### src/rtl/lcd_timing_ctrl.sv
// LCD raster sequencer: walks H/V sync, back porch, active and front porch phases on each
// pixel strobe and produces registered panel strobes plus pixel FIFO fetch requests.
module lcd_timing_ctrl #(
    parameter int unsigned HW = 10,
    parameter int unsigned VW = 10
) (
    input  logic          HCLK,
    input  logic          rst,
    input  logic          en,
    input  logic          pix_tick,
    input  logic [HW-1:0] hsw,
    input  logic [HW-1:0] hbp,
    input  logic [HW-1:0] ppl,
    input  logic [HW-1:0] hfp,
    input  logic [VW-1:0] vsw,
    input  logic [VW-1:0] vbp,
    input  logic [VW-1:0] lpp,
    input  logic [VW-1:0] vfp,
    output logic          lcd_lp,
    output logic          lcd_fp,
    output logic          lcd_enab,
    output logic          pix_req,
    output logic          line_done,
    output logic          frame_done,
    output logic          busy
);

    typedef enum logic {StIdle, StRun} top_e;
    typedef enum logic [1:0] {HSync, HBp, HAct, HFp} h_e;
    typedef enum logic [1:0] {VSync, VBp, VAct, VFp} v_e;

    top_e top_q, top_d;
    h_e h_q, h_d;
    v_e v_q, v_d;
    logic [HW-1:0] hcnt_q, hcnt_d, h_lim;
    logic [VW-1:0] vcnt_q, vcnt_d, v_lim;
    logic [HW-1:0] hsw_q, hbp_q, ppl_q, hfp_q, hsw_d, hbp_d, ppl_d, hfp_d;
    logic [VW-1:0] vsw_q, vbp_q, lpp_q, vfp_q, vsw_d, vbp_d, lpp_d, vfp_d;
    logic lp_q, fp_q, enab_q, req_q, ldone_q, fdone_q, busy_q;
    logic lp_d, fp_d, enab_d, req_d, ldone_d, fdone_d, busy_d;
    logic latch, line_end, frame_end;

    always_comb begin
        top_d     = top_q;
        h_d       = h_q;
        v_d       = v_q;
        hcnt_d    = hcnt_q;
        vcnt_d    = vcnt_q;
        latch     = 1'b0;
        line_end  = 1'b0;
        frame_end = 1'b0;
        h_lim     = hsw_q;
        v_lim     = vsw_q;

        unique case (h_q)
            HSync: h_lim = hsw_q;
            HBp:   h_lim = hbp_q;
            HAct:  h_lim = ppl_q;
            HFp:   h_lim = hfp_q;
        endcase
        unique case (v_q)
            VSync: v_lim = vsw_q;
            VBp:   v_lim = vbp_q;
            VAct:  v_lim = lpp_q;
            VFp:   v_lim = vfp_q;
        endcase

        if (pix_tick) begin
            unique case (top_q)
                StIdle: begin
                    if (en) begin
                        top_d  = StRun;
                        latch  = 1'b1;
                        h_d    = HSync;
                        v_d    = VSync;
                        hcnt_d = '0;
                        vcnt_d = '0;
                    end
                end
                StRun: begin
                    if (hcnt_q == h_lim) begin
                        hcnt_d = '0;
                        unique case (h_q)
                            HSync: h_d = HBp;
                            HBp:   h_d = HAct;
                            HAct:  h_d = HFp;
                            HFp:   h_d = HSync;
                        endcase
                        if (h_q == HFp) begin
                            line_end = 1'b1;
                            if (vcnt_q == v_lim) begin
                                vcnt_d = '0;
                                unique case (v_q)
                                    VSync: v_d = VBp;
                                    VBp:   v_d = VAct;
                                    VAct:  v_d = VFp;
                                    VFp:   v_d = VSync;
                                endcase
                                frame_end = (v_q == VFp);
                            end else begin
                                vcnt_d = vcnt_q + VW'(1);
                            end
                        end
                    end else begin
                        hcnt_d = hcnt_q + HW'(1);
                    end
                    // Frame boundary: either roll straight into the next frame or stop.
                    if (frame_end) begin
                        if (en) begin
                            latch = 1'b1;
                        end else begin
                            top_d = StIdle;
                        end
                    end
                end
            endcase
        end

        hsw_d = latch ? hsw : hsw_q;
        hbp_d = latch ? hbp : hbp_q;
        ppl_d = latch ? ppl : ppl_q;
        hfp_d = latch ? hfp : hfp_q;
        vsw_d = latch ? vsw : vsw_q;
        vbp_d = latch ? vbp : vbp_q;
        lpp_d = latch ? lpp : lpp_q;
        vfp_d = latch ? vfp : vfp_q;

        busy_d  = (top_d == StRun);
        lp_d    = busy_d && (h_d == HSync);
        fp_d    = busy_d && (v_d == VSync);
        enab_d  = busy_d && (h_d == HAct) && (v_d == VAct);
        req_d   = pix_tick && enab_d;
        ldone_d = line_end;
        fdone_d = frame_end;
    end

    always_ff @(posedge HCLK or posedge rst) begin
        if (rst) begin
            top_q   <= StIdle;
            h_q     <= HSync;
            v_q     <= VSync;
            hcnt_q  <= '0;
            vcnt_q  <= '0;
            hsw_q   <= '0;
            hbp_q   <= '0;
            ppl_q   <= '0;
            hfp_q   <= '0;
            vsw_q   <= '0;
            vbp_q   <= '0;
            lpp_q   <= '0;
            vfp_q   <= '0;
            lp_q    <= 1'b0;
            fp_q    <= 1'b0;
            enab_q  <= 1'b0;
            req_q   <= 1'b0;
            ldone_q <= 1'b0;
            fdone_q <= 1'b0;
            busy_q  <= 1'b0;
        end else begin
            top_q   <= top_d;
            h_q     <= h_d;
            v_q     <= v_d;
            hcnt_q  <= hcnt_d;
            vcnt_q  <= vcnt_d;
            hsw_q   <= hsw_d;
            hbp_q   <= hbp_d;
            ppl_q   <= ppl_d;
            hfp_q   <= hfp_d;
            vsw_q   <= vsw_d;
            vbp_q   <= vbp_d;
            lpp_q   <= lpp_d;
            vfp_q   <= vfp_d;
            lp_q    <= lp_d;
            fp_q    <= fp_d;
            enab_q  <= enab_d;
            req_q   <= req_d;
            ldone_q <= ldone_d;
            fdone_q <= fdone_d;
            busy_q  <= busy_d;
        end
    end

    assign lcd_lp     = lp_q;
    assign lcd_fp     = fp_q;
    assign lcd_enab   = enab_q;
    assign pix_req    = req_q;
    assign line_done  = ldone_q;
    assign frame_done = fdone_q;
    assign busy       = busy_q;

endmodule

### config.mk
export PLATFORM = asap7
export DESIGN_NAME = lcd_timing_ctrl
export DESIGN_NICKNAME = d
export VERILOG_FILES = /design/src/rtl/lcd_timing_ctrl.sv
export SDC_FILE = /design/constraint.sdc
export NUM_CORES = 1
export LEC_CHECK = 0
export BUFFER_PORTS_ARGS = -buffer_cell BUFx3_ASAP7_75t_R
export CAP_MARGIN = 20
export CORE_ASPECT_RATIO = 1.5
export CORE_MARGIN = 2
export CORE_UTILIZATION = 25
export CORNER = BC
export CTS_BUF_LIST = BUFx8_ASAP7_75t_R
export DETAILED_ROUTE_END_ITERATION = 8
export HOLD_SLACK_MARGIN = 10.0
export MAX_ROUTING_LAYER = M5
export PLACE_DENSITY = 0.42
export SLEW_MARGIN = 20
export SYNTH_ARGS = -nofsm -noshare
export SYNTH_HDL_FRONTEND = slang
export SYNTH_SLANG_ARGS = --single-unit
export TNS_END_PERCENT = 5
### constraint.sdc
# times in ps, capacitances in fF
create_clock -name HCLK -period 390 [get_ports HCLK]
set_clock_uncertainty 15 [all_clocks]
set_input_delay 39 -clock HCLK [delete_from_list [all_inputs] [get_ports HCLK]]
set_output_delay 39 -clock HCLK [all_outputs]
set_load 0.5 [all_outputs]
---- After elaboration in Yosys (flattened, before gate mapping) ----
Index checks and enable logic that the tools add are counted.
word-level totals
  bits in registers ....................... 111
  word-level logic and storage cells ...... 85
  bits of input ports ..................... 84
  memories kept ........................... 0
  output and inout port bits .............. 7
  memory bits (read-only) ................. 0
  memory bits (writable) .................. 0
  latch bits .............................. 0
cells by class
  bitwise logic cells ..................... 1
  add/sub/neg operators ................... 2
  $lt $le $gt $ge ......................... 0
  divide/modulo/power cells ............... 0
  multiplexer cells ....................... 39
  reductions and logical operators ........ 11
  shift-type cells ........................ 0
  equality and inequality tests ........... 13
  multipliers ............................. 0
operator list
  cell                   number
  $pmux 10 s4            2
  $mux 10                5
  $pmux 10 s2            2
  $add 10x1->10 const B  2
  $eq 10x10->1           2
  $mux 1                 16
  $mux 2                 8
  $pmux 2 s4             2
  $eq 2x2->1 const B     6
  $logic_not 2->1        4
  $pmux 2 s2             2
  $logic_and 1x1->1      5
  $eq 2x1->1 const B     2
  $ne 2x1->1 const B     2
  $pmux 1 s2             2
  $reduce_and 4->1       1
  $ne 2x2->1 const B     1
  $reduce_and 2->1       1
  $not 1->1              1

---- Depth between registers and ports, before layout ----
Gate-level depths: netlist of run 1.
  depth after elaboration ................. 14
  gate-level depth with buffers ........... 13
  mapped depth without buffers ............ 10

---- Worst setup path before layout of run 1 ----
OpenSTA, ideal clock, no wires.
  kind .................................... reg-to-reg
  from .................................... register v_q[0]
  to ...................................... register hbp_q[0]
  buffers on the path ..................... 4
  library setup time ...................... 14.6 ps
  setup slack ............................. 83.8 ps
  required time ........................... 360.4 ps
  stages on the path, launching flop included .. 13
  arrival ................................. 276.5 ps
  clock period less this slack ............ 306.2 ps
  cell sequence ........................... DFFASRHQNx1 -> BUFx6f -> BUFx2 -> OA211x2 -> AO21x1 -> XOR2x2 -> AND5x1 -> AND3x1 -> AO21x1 -> BUFx6f -> BUFx3 -> AO21x1 -> OA21x2
between the ends
  word-level cells in the longest chain between the ends .. 11
  elaborated cells between the ends (all ways) .. 14
  those cells by class .................... eq/ne: 4; mux: 9; reduce/logical: 1
RTL lines
  item                                      line    text
  from (decl)                               34      v_e v_q, v_d;
  from (signal assigned)                    141     v_q <= VSync;
  from (signal assigned)                    162     v_q <= v_d;
  $eq 2x2->1, or another cell as far along  61, 99
  $pmux 10 s4                               61      unique case (v_q)
  $eq 10x10->1                              91      if (vcnt_q == v_lim) begin
  $mux 1 (*)                                91
  $mux 1 (*)                                89      if (h_q == HFp) begin
  $mux 1 (*)                                81      if (hcnt_q == h_lim) begin
  $mux 1 (*)                                69      unique case (top_q)
  $mux 1 (*)                                68      if (pix_tick) begin
  $mux 1 (*)                                108     if (frame_end) begin
  $pmux 1 s2 (*)                            69
  $mux 1 (*)                                68
  to (signal assigned)                      166     hbp_q <= hbp_d;
  to (decl)                                 37      logic [HW-1:0] hsw_q, hbp_q, ppl_q, hfp_q, hsw_d, hbp_d, ppl_d, hfp_d;
Mark *: on every way between the ends. The rest lies on a longest branch, timed or not. The select of a mux whose other input is x is not followed.
A chain may end at the register's enable or synchronous reset.

---- Final worst setup path of run 1 ----
  from .................................... register h_q[0]
  to ...................................... register hfp_q[1]
between the ends
  word-level cells in the longest chain between the ends .. 9
  elaborated cells between the ends (all ways) .. 13
  those cells by class .................... eq/ne: 4; mux: 8; reduce/logical: 1
RTL lines
  item                                      line    text
  from (decl)                               33      h_e h_q, h_d;
  from (signal assigned)                    140     h_q <= HSync;
  $eq 2x2->1, or another cell as far along  55, 89
  $pmux 10 s4                               55      unique case (h_q)
  $eq 10x10->1                              81
  $mux 1 (*)                                81
  $mux 1 (*)                                69
  $mux 1 (*)                                68
  $mux 1 (*)                                108
  $pmux 1 s2 (*)                            69
  $mux 1 (*)                                68
  to (signal assigned)                      168     hfp_q <= hfp_d;
  to (decl)                                 37
Marked as above.

==> results.yml, run 1 <==
status:
  status: "finished clean"
cells_and_area:
  fin_util_pct: 33.4
  final_common_cell: "BUFx2"
  syn_to_final_growth_pct: 31.8
  design_area_um2: 121
  seq_area_um2: 42.1
  instances_no_fill: 1187
  layout-drive-gt1-share_pct: 45.2
  fill_cells: 1891
  mostFrequentLayoutCells: "BUFx2 (163), DFFASRHQNx1 (111), TIEHIx1 (111)"
  multi_input_area_um2: 40.1
  diodes: 0
  nets: 1094
setup_path:
  crit_fanout: 27
  arrival_ps: 387
  reg2reg_depth: 11
  worst-endpoint-required_ps: 405
  path_class: "reg -> reg"
  reg2reg_slack_ps: 18
  end_kind: "flip-flop"
  start_kind: "flip-flop"
  crit-reg2reg-launch: "h_q[0]"
  reg2reg_to: "hfp_q[1]"
clock_tree:
  clock_latency_ps: 46
  clkTransAtPathRegs_ps: 18
  cts_buffers: 9
  clock-sinks: 111
  htreeDepth: 3
  cts_tree: "built"
  clock_path_buffers: 2
  cts_setup_buffers: 0
  cts_resized: 0
  clockRootBuffer: "BUFx8"
pwr:
  switching_share_pct: 32.6
  power.leakage_nw: 71.3
  intPower_mw: 0.516
  power_mw: 0.765
  p_switching_mw: 0.249
  power_density_nw_per_um2: 6340
  power_frac_clock_pct: 36.4
  combPwrFrac_pct: 22.2
  pwr-share-seq_pct: 41.5
  peakVddDrop_mv: 2.37
detailed_routing:
  drt_iter0_markers: 179
  wl_mm: 2.36
  remaining_drc_errors: 0
  antenna_left: 0
  viasPerCell: 5.78
  post_drt_wl_per_cell_um: 1.98
  via_count: 6864
  dr.pass1.iters: 3
worst_hold_path:
  hold_depth: 4
  min-delay-start: "hsw[4]"
  hold_path_end: "hsw_q[4]"
  min_path_type: "in -> reg"
floorplanning:
  io-pin-count: 91
  die_h_um: 27.4
  die-area_um2: 539
  start_util_pct: 25.4
  die_x_um: 19.6
  rows: 86
  core_area_um2: 361
sta:
  finalSetupTns_ps: 0
  max-slew-margin-rel_pct: 33.8
  setup_viol: 0
  period_share_pct: 95.3
  rsz0062_at_grt: "no"
  max_freq_mhz: 2690
  hold_violations: 0
  timing.final.ws_setup_ps: 18.4
  worst_pin_slew_ps: 212
  min_period_ps: 372
  slew_viol_final: 0
  worst_hold_slack_ps: 13.6
synth:
  yosysSeqAreaShare_pct: 45.9
  ys.flop_type: "DFFASRHQNx1"
  syn_avg_cell_area_um2: 0.139
  syn-cell-area_um2: 91.6
  yosys_warnings: 1
  synthDistinctLibCells: 32
  ys_async_sr_fraction_pct: 100
  postSynthCellCount: 660
  synth.ff_latch_count: 111
run:
  cap_violations: 0
global_routing:
  grt_usage_pct: 6.95
  grt_overflow: 0
  grt_pass1_vias: 6726
  grt_max_degree: 87
  grt_pass1_wl_mm: 3.63
place:
  io_buffers: 90
  hpwl_mm: 1.70
  gp_congestion: 0.587
  dp.cells: 1008
  place_area_um2: 107
  place_ws_ps: 30.9
critical path: stages, from the launching register on:
cell and delay, ps:
DFFASRHQNx1 65, BUFx6f 25, NAND2x1 7, OA211x2 28
OR3x1 21, OA211x2 27, AND4x2 19, AND3x1 14
AO21x2 28, NAND2x2 36, BUFx6f 32, OA21x2 21
synth_stat cells (2+ instances only):
master	n	area share, %
OR2x2	4	0.38
BUFx2	16	1.3
AOI21x1	2	0.25
OA21x2	89	9.9
INVx1	108	5.2
AND3x1	18	1.7
NOR3x1	6	1.1
XNOR2x2	15	2.6
AND2x2	18	1.7
NAND3x1	2	0.35
BUFx6f	13	2.1
BUFx3	10	0.95
BUFx12f	3	0.86
OAI21x1	7	0.89
AO21x1	100	9.5
NAND2x1	46	4.4
OR4x1	2	0.22
OR3x1	12	1.1
AND4x1	8	0.89
AND5x1	3	0.38
DFFASRHQNx1	111	46
NOR2x1	17	1.6
OA211x2	37	4.7
AND4x2	3	0.38
XOR2x2	3	0.53
power by group through the flow:
stage / Clock, mW / Combinational (mW) / Sequential, mW
6_report: 0.278 / 0.170 / 0.317
5_1_grt: 0.298 / 0.179 / 0.320
4_1_cts: 0.286 / 0.171 / 0.319
3_5_place_dp: 0 / 0.135 / 0.325
3_3_place_gp: 0 / 0.135 / 0.326
2_1_floorplan: 0 / 0.0986 / 0.323
sequential cells by signal, summed over array words and instances (netlist names):
signal	flops
hbp_q	10
hcnt_q	10
hfp_q	10
hsw_q	10
lpp_q	10
ppl_q	10
vbp_q	10
vcnt_q	10
vfp_q	10
vsw_q	10
h_q	2
v_q	2
busy	1
frame_done	1
lcd_enab	1
lcd_fp	1
lcd_lp	1
line_done	1
pix_req	1
area by class of cell:
class	count	area share, %
tap	172	4.15
clock inverter	6	0.350
tie	111	4.02
inverter	108	3.92
multi-input combinational	398	33.2
timing repair buffer	271	18.1
sequential	111	34.9
clock buffer	10	1.45
timing repair:
item,CTS,global route
hold buffers,163,0
endpoints found under the hold margin,92,0
endpoints found under the setup margin,0,0
worst max-delay path by stage:
| stage | endpoint | depth (start not counted) | slack (ps) | start |
|---|---|---|---|---|
| after floorplan | hbp_q[0] | 12 | 84 | v_q[0] |
| after global placement | vfp_q[5] | 11 | 30 | v_q[0] |
| after detailed placement | lpp_q[4] | 11 | 31 | h_q[0] |
| after CTS | lpp_q[6] | 11 | 27 | h_q[0] |
| after global routing | hfp_q[1] | 11 | 8 | v_q[0] |
| final | hfp_q[1] | 11 | 18 | h_q[0] |
metal layers:
layer,global-route usage (%),vias to the layer above,wire length (um)
M1,-,2769,-
M2,10.9,3876,931
M3,11.6,175,1230
M4,1.52,44,118
M5,1.79,0,81
M6,-,0,0
M7,-,-,0
cells by family after synthesis:
family / synth area share [%]
AOI/OAI and AO/OA: 25.6
buffers and inverters: 10.3
and+or+nand+nor: 14.5
DFF: 45.9
xor gates and xnor gates: 3.53
other: 0.0477
Note: power is estimated with default switching activity, not from simulation.
==> inputs of run 2 (changes only) <==
Settings changed: CORE_UTILIZATION 25 to 60, PLACE_DENSITY 0.42 to default, PLACE_DENSITY_LB_ADDON from default to 0.25.
==> results.yml, run 2 (synthesis gave the netlist of run 1 again) <==
status:
  status: "finished clean"
global_routing:
  grt_pass1_wl_mm: 3.39
  grt_pass1_vias: 7041
  grt_usage_pct: 12.6
  grt_max_degree: 87
  grt_overflow: 0
clock_tree:
  clkTransAtPathRegs_ps: 17
  cts_tree: "built"
  clock-sinks: 111
  htreeDepth: 3
  cts_setup_buffers: 0
  clockRootBuffer: "BUFx8"
  clock_path_buffers: 2
  cts_buffers: 9
  clock_latency_ps: 44
floorplanning:
  die_h_um: 19.1
  die-area_um2: 270
  die_x_um: 14.1
  core_area_um2: 148
  io-pin-count: 91
  rows: 55
  start_util_pct: 61.8
sta:
  period_share_pct: 93.9
  min_period_ps: 366
  worst_pin_slew_ps: 201
  hold_violations: 0
  finalSetupTns_ps: 0
  rsz0062_at_grt: "no"
  slew_viol_final: 0
  setup_viol: 0
  max-slew-margin-rel_pct: 37.1
  max_freq_mhz: 2730
place:
  gp_congestion: 0.621
  hpwl_mm: 1.47
  io_buffers: 90
setup_path:
  cpPeakStageDelay_ps: 47
  crit_family: "compound AO/OA/AOI/OAI gates"
  end_kind: "flip-flop"
  crit_buf_inv: 2
  crit-reg2reg-launch: "v_q[0]"
  start_kind: "flip-flop"
  arrival_ps: 380
  path_class: "reg -> reg"
  slowest_stage: "DFFASRHQNx1"
  reg2reg_to: "hfp_q[0]"
  reg2reg_slack_ps: 24
  reg2reg_depth: 11
  worst-endpoint-required_ps: 404
  crit_fanout: 80
  cp_cell_sequence: "BUFx6f, NAND2x1, OA21x2, AO21x1, XNOR2x2, AND5x1, AND3x1, AO21x2, BUFx6f, AO21x1, OA21x2"
cells_and_area:
  fill_cells: 667
  layout-drive-gt1-share_pct: 44.7
  final_common_cell: "BUFx2"
  mostFrequentLayoutCells: "BUFx2 (162), DFFASRHQNx1 (111), TIEHIx1 (111)"
  syn_to_final_growth_pct: 29.0
  nets: 1087
  diodes: 0
worst_hold_path:
  min_path_type: "in -> reg"
  min-delay-start: "ppl[6]"
  hold_path_end: "ppl_q[6]"
  hold_depth: 4
detailed_routing:
  wl_m4_um: 190
  viasPerCell: 6.55
  via_count: 7323
  drt-m2-wl_um: 624
  wl_mm: 2.16
  remaining_drc_errors: 0
  dr.pass1.iters: 4
  dr_wl_m3_mm: 1.25
  antenna_left: 0
  drt_iter0_markers: 120
  post_drt_wl_per_cell_um: 1.93
pwr:
  power.leakage_nw: 70.1
  power_mw: 0.762
  power_density_nw_per_um2: 6440
  peakVddDrop_mv: 2.93
run:
  cap_violations: 0
run 2: cell count changes in the layout (fill, tap and decap cells not counted), sizes merged:
| cell | before | now |
|---|---|---|
| BUF | 281 | 274 |
run 2: where the power goes:
part | switching, mW | internal, mW | total, mW
clock network | 0.148 | 0.123 | 0.272
registers | 0.0263 | 0.293 | 0.319
logic | 0.0717 | 0.0995 | 0.171
run 2: worst min-delay path, cell delays in order:
cell,delay (ps)
BUFx2,11
BUFx3,11
BUFx2,12
OA21x2,16
run 2: cell type report:
type	count	area, um2	share of cell area [%]
Clock inverter	6	0.423	0.358
Clock buffer	10	1.75	1.48
Tap cell	110	3.21	2.71
Timing Repair Buffer	264	21.1	17.8
Inverter	108	4.74	4.01
Multi-Input combinational cell	398	40.1	33.9
Tie cell	111	4.86	4.11
Sequential cell	111	42.1	35.6
run 2: timing repair:
item	4_1_cts	5_1_grt
gates resized for setup	0	0
hold buffers	162	0
hold endpoints to repair	81	0
run 2: metal layers:
metal  vias to the layer above  share of wire (%)  global-route usage, %
M1                        2755                  -                      -
M2                        3991                 29                   17.5
M3                         503                 58                   23.7
M4                          74                8.8                   2.08
M5                           0                4.4                   2.98
M6                           0                  0                      -
M7                           -                  0                      -
run 2: through the flow:
stage	setup WS, ps	cells	hold slack [ps]	cell area [um2]	utilization (%)
3_3_place_gp	45.1	940	29.2	104	70.3
3_5_place_dp	42.7	940	31.0	104	70.3
4_1_cts	40.7	1118	15.9	118	79.7
6_report	23.8	1118	16.2	118	79.7
5_1_grt	24.7	1118	15.4	118	79.7
2_1_floorplan	83.8	770	26.1	96.4	-
run 2: how the worst max path moves through the flow:
stage               end   start  slack [ps]  cells past startpoint
2_1_floorplan  hbp_q[0]  v_q[0]          84                     12
3_3_place_gp   hbp_q[3]  v_q[0]          45                     11
3_5_place_dp   hfp_q[6]  v_q[0]          43                     11
4_1_cts        hfp_q[6]  v_q[0]          41                     11
5_1_grt        hfp_q[0]  v_q[0]          25                     11
6_report       hfp_q[0]  v_q[0]          24                     11
==> inputs of run 3 (changes only) <==
Settings changed: CORE_UTILIZATION 60 to 59, CTS_BUF_LIST BUFx8_ASAP7_75t_R to BUFx16f_ASAP7_75t_R.
==> results.yml, run 3 (synthesis gave the netlist of run 1 again) <==
status:
  status: "complete, but fails checks"
  violations: "setup timing"
pwr:
  combPwrFrac_pct: 19.2
  power_frac_clock_pct: 44.7
  pwr-share-seq_pct: 36.1
  intPower_mw: 0.612
  p_switching_mw: 0.274
  power_density_nw_per_um2: 7430
  power.leakage_nw: 71.7
  switching_share_pct: 30.9
  power_mw: 0.886
  peakVddDrop_mv: 5.06
clock_tree:
  clkTransAtPathRegs_ps: 12
  clock-sinks: 111
  cts_resized: 0
  clock_path_buffers: 2
  htreeDepth: 3
  cts_buffers: 9
  clockRootBuffer: "BUFx16f"
  cts_tree: "built"
  clock_latency_ps: 41
detailed_routing:
  viasPerCell: 6.50
  drt_iter0_markers: 221
  dr.pass1.iters: 4
  post_drt_wl_per_cell_um: 2.01
  via_count: 7235
  wl_mm: 2.24
  remaining_drc_errors: 0
  antenna_left: 0
floorplanning:
  rows: 55
  die_x_um: 14.2
  core_area_um2: 150
  io-pin-count: 91
  die_h_um: 19.3
  die-area_um2: 273
  start_util_pct: 61.1
sta:
  rsz0062_at_grt: "no"
  period_share_pct: 103
  timing.final.ws_setup_ps: -13.1
  finalSetupTns_ps: -324
  max_freq_mhz: 2480
  slew_viol_final: 0
  hold_violations: 0
  max-slew-margin-rel_pct: 35.7
  min_period_ps: 403
  worst_pin_slew_ps: 206
  setup_viol: 41
global_routing:
  grt_max_degree: 87
  grt_pass1_vias: 7060
  grt_overflow: 0
  grt_pass1_wl_mm: 3.45
  grt_usage_pct: 12.8
cells_and_area:
  diodes: 0
  fin_util_pct: 79.5
  nets: 1082
  syn_to_final_growth_pct: 30.1
  mostFrequentLayoutCells: "BUFx2 (156), DFFASRHQNx1 (111), TIEHIx1 (111)"
  final_common_cell: "BUFx2"
  layout-drive-gt1-share_pct: 44.6
  instances_no_fill: 1113
  fill_cells: 629
worst_hold_path:
  min_path_type: "in -> reg"
setup_path:
  start_kind: "flip-flop"
  worst-endpoint-required_ps: 400
  end_kind: "flip-flop"
  crit_fanout: 80
  path_class: "reg -> reg"
  arrival_ps: 413
place:
  gp_congestion: 0.636
  hpwl_mm: 1.49
  dp.cells: 941
  io_buffers: 90
run:
  cap_violations: 0
## run 3: cell count changes in the layout (fill, tap and decap cells not counted), sizes merged
cell  before  now
BUF      274  268
INV      114  115
## run 3: worst paths after layout
kind                            startpoint        end  slack [ps]  cells after the start
worst max-delay path                v_q[0]   hsw_q[8]         -13                     11
worst min-delay path                vfp[5]   vfp_q[5]          12                      3
worst max register to register      v_q[0]   hsw_q[8]         -13                     11
worst min register to register   hcnt_q[0]  hcnt_q[0]          31                      1
max in group asynchronous              rst  vcnt_q[5]         248                      3
min in group asynchronous              rst   vfp_q[0]          19                      2
## run 3: worst max-delay path, cell delays in order, from the launching register on
cell	delay, ps
DFFASRHQNx1	42
BUFx6f	23
NAND2x1	22
OA211x2	23
AO21x1	16
XOR2x1	18
AND5x1	33
AND3x1	24
AO21x2	22
BUFx6f	20
AO21x1	29
OA21x2	17
## run 3: through the flow
step | instance area [um2] | hold slack [ps] | worst slack [ps]
floorplan | 96.4 | 26.1 | 83.8
global placement | 104 | 30.2 | 42.7
detailed placement | 104 | 30.3 | 44.6
CTS | 119 | 10.1 | 40.8
global route | 119 | 10.1 | 17.4
finish | 119 | 11.6 | -13.1
## run 3: cell type report
class	count	area, um2	share of cell area, %
inverter	108	4.74	3.97
multi-input combinational	398	40.1	33.6
tie	111	4.86	4.07
tap	110	3.21	2.69
sequential	111	42.1	35.3
timing repair buffer	259	20.8	17.4
clock inverter	7	0.583	0.489
clock buffer	9	2.89	2.42
## run 3: what timing repair did
item / CTS / global route
setup endpoints to repair: 0 / 0
hold buffers: 154 / 2
endpoints found under the hold margin: 81 / 2
setup buffers: 0 / 0
## run 3: per-layer routing
layer | wire (um) | global-route usage (%) | up-vias
M1 | - | - | 2747
M2 | 641 | 17.9 | 3876
M3 | 1290 | 23.1 | 537
M4 | 197 | 2.54 | 75
M5 | 116 | 3.66 | 0
M6 | 0 | - | 0
M7 | 0 | - | -
## run 3: power groups by stage
stage / Combinational, mW / Clock, mW / Sequential [mW]
6_report: 0.170 / 0.396 / 0.320
5_1_grt: 0.176 / 0.407 / 0.321
4_1_cts: 0.167 / 0.395 / 0.320
3_5_place_dp: 0.132 / 0 / 0.326
3_3_place_gp: 0.131 / 0 / 0.325
2_1_floorplan: 0.0986 / 0 / 0.323
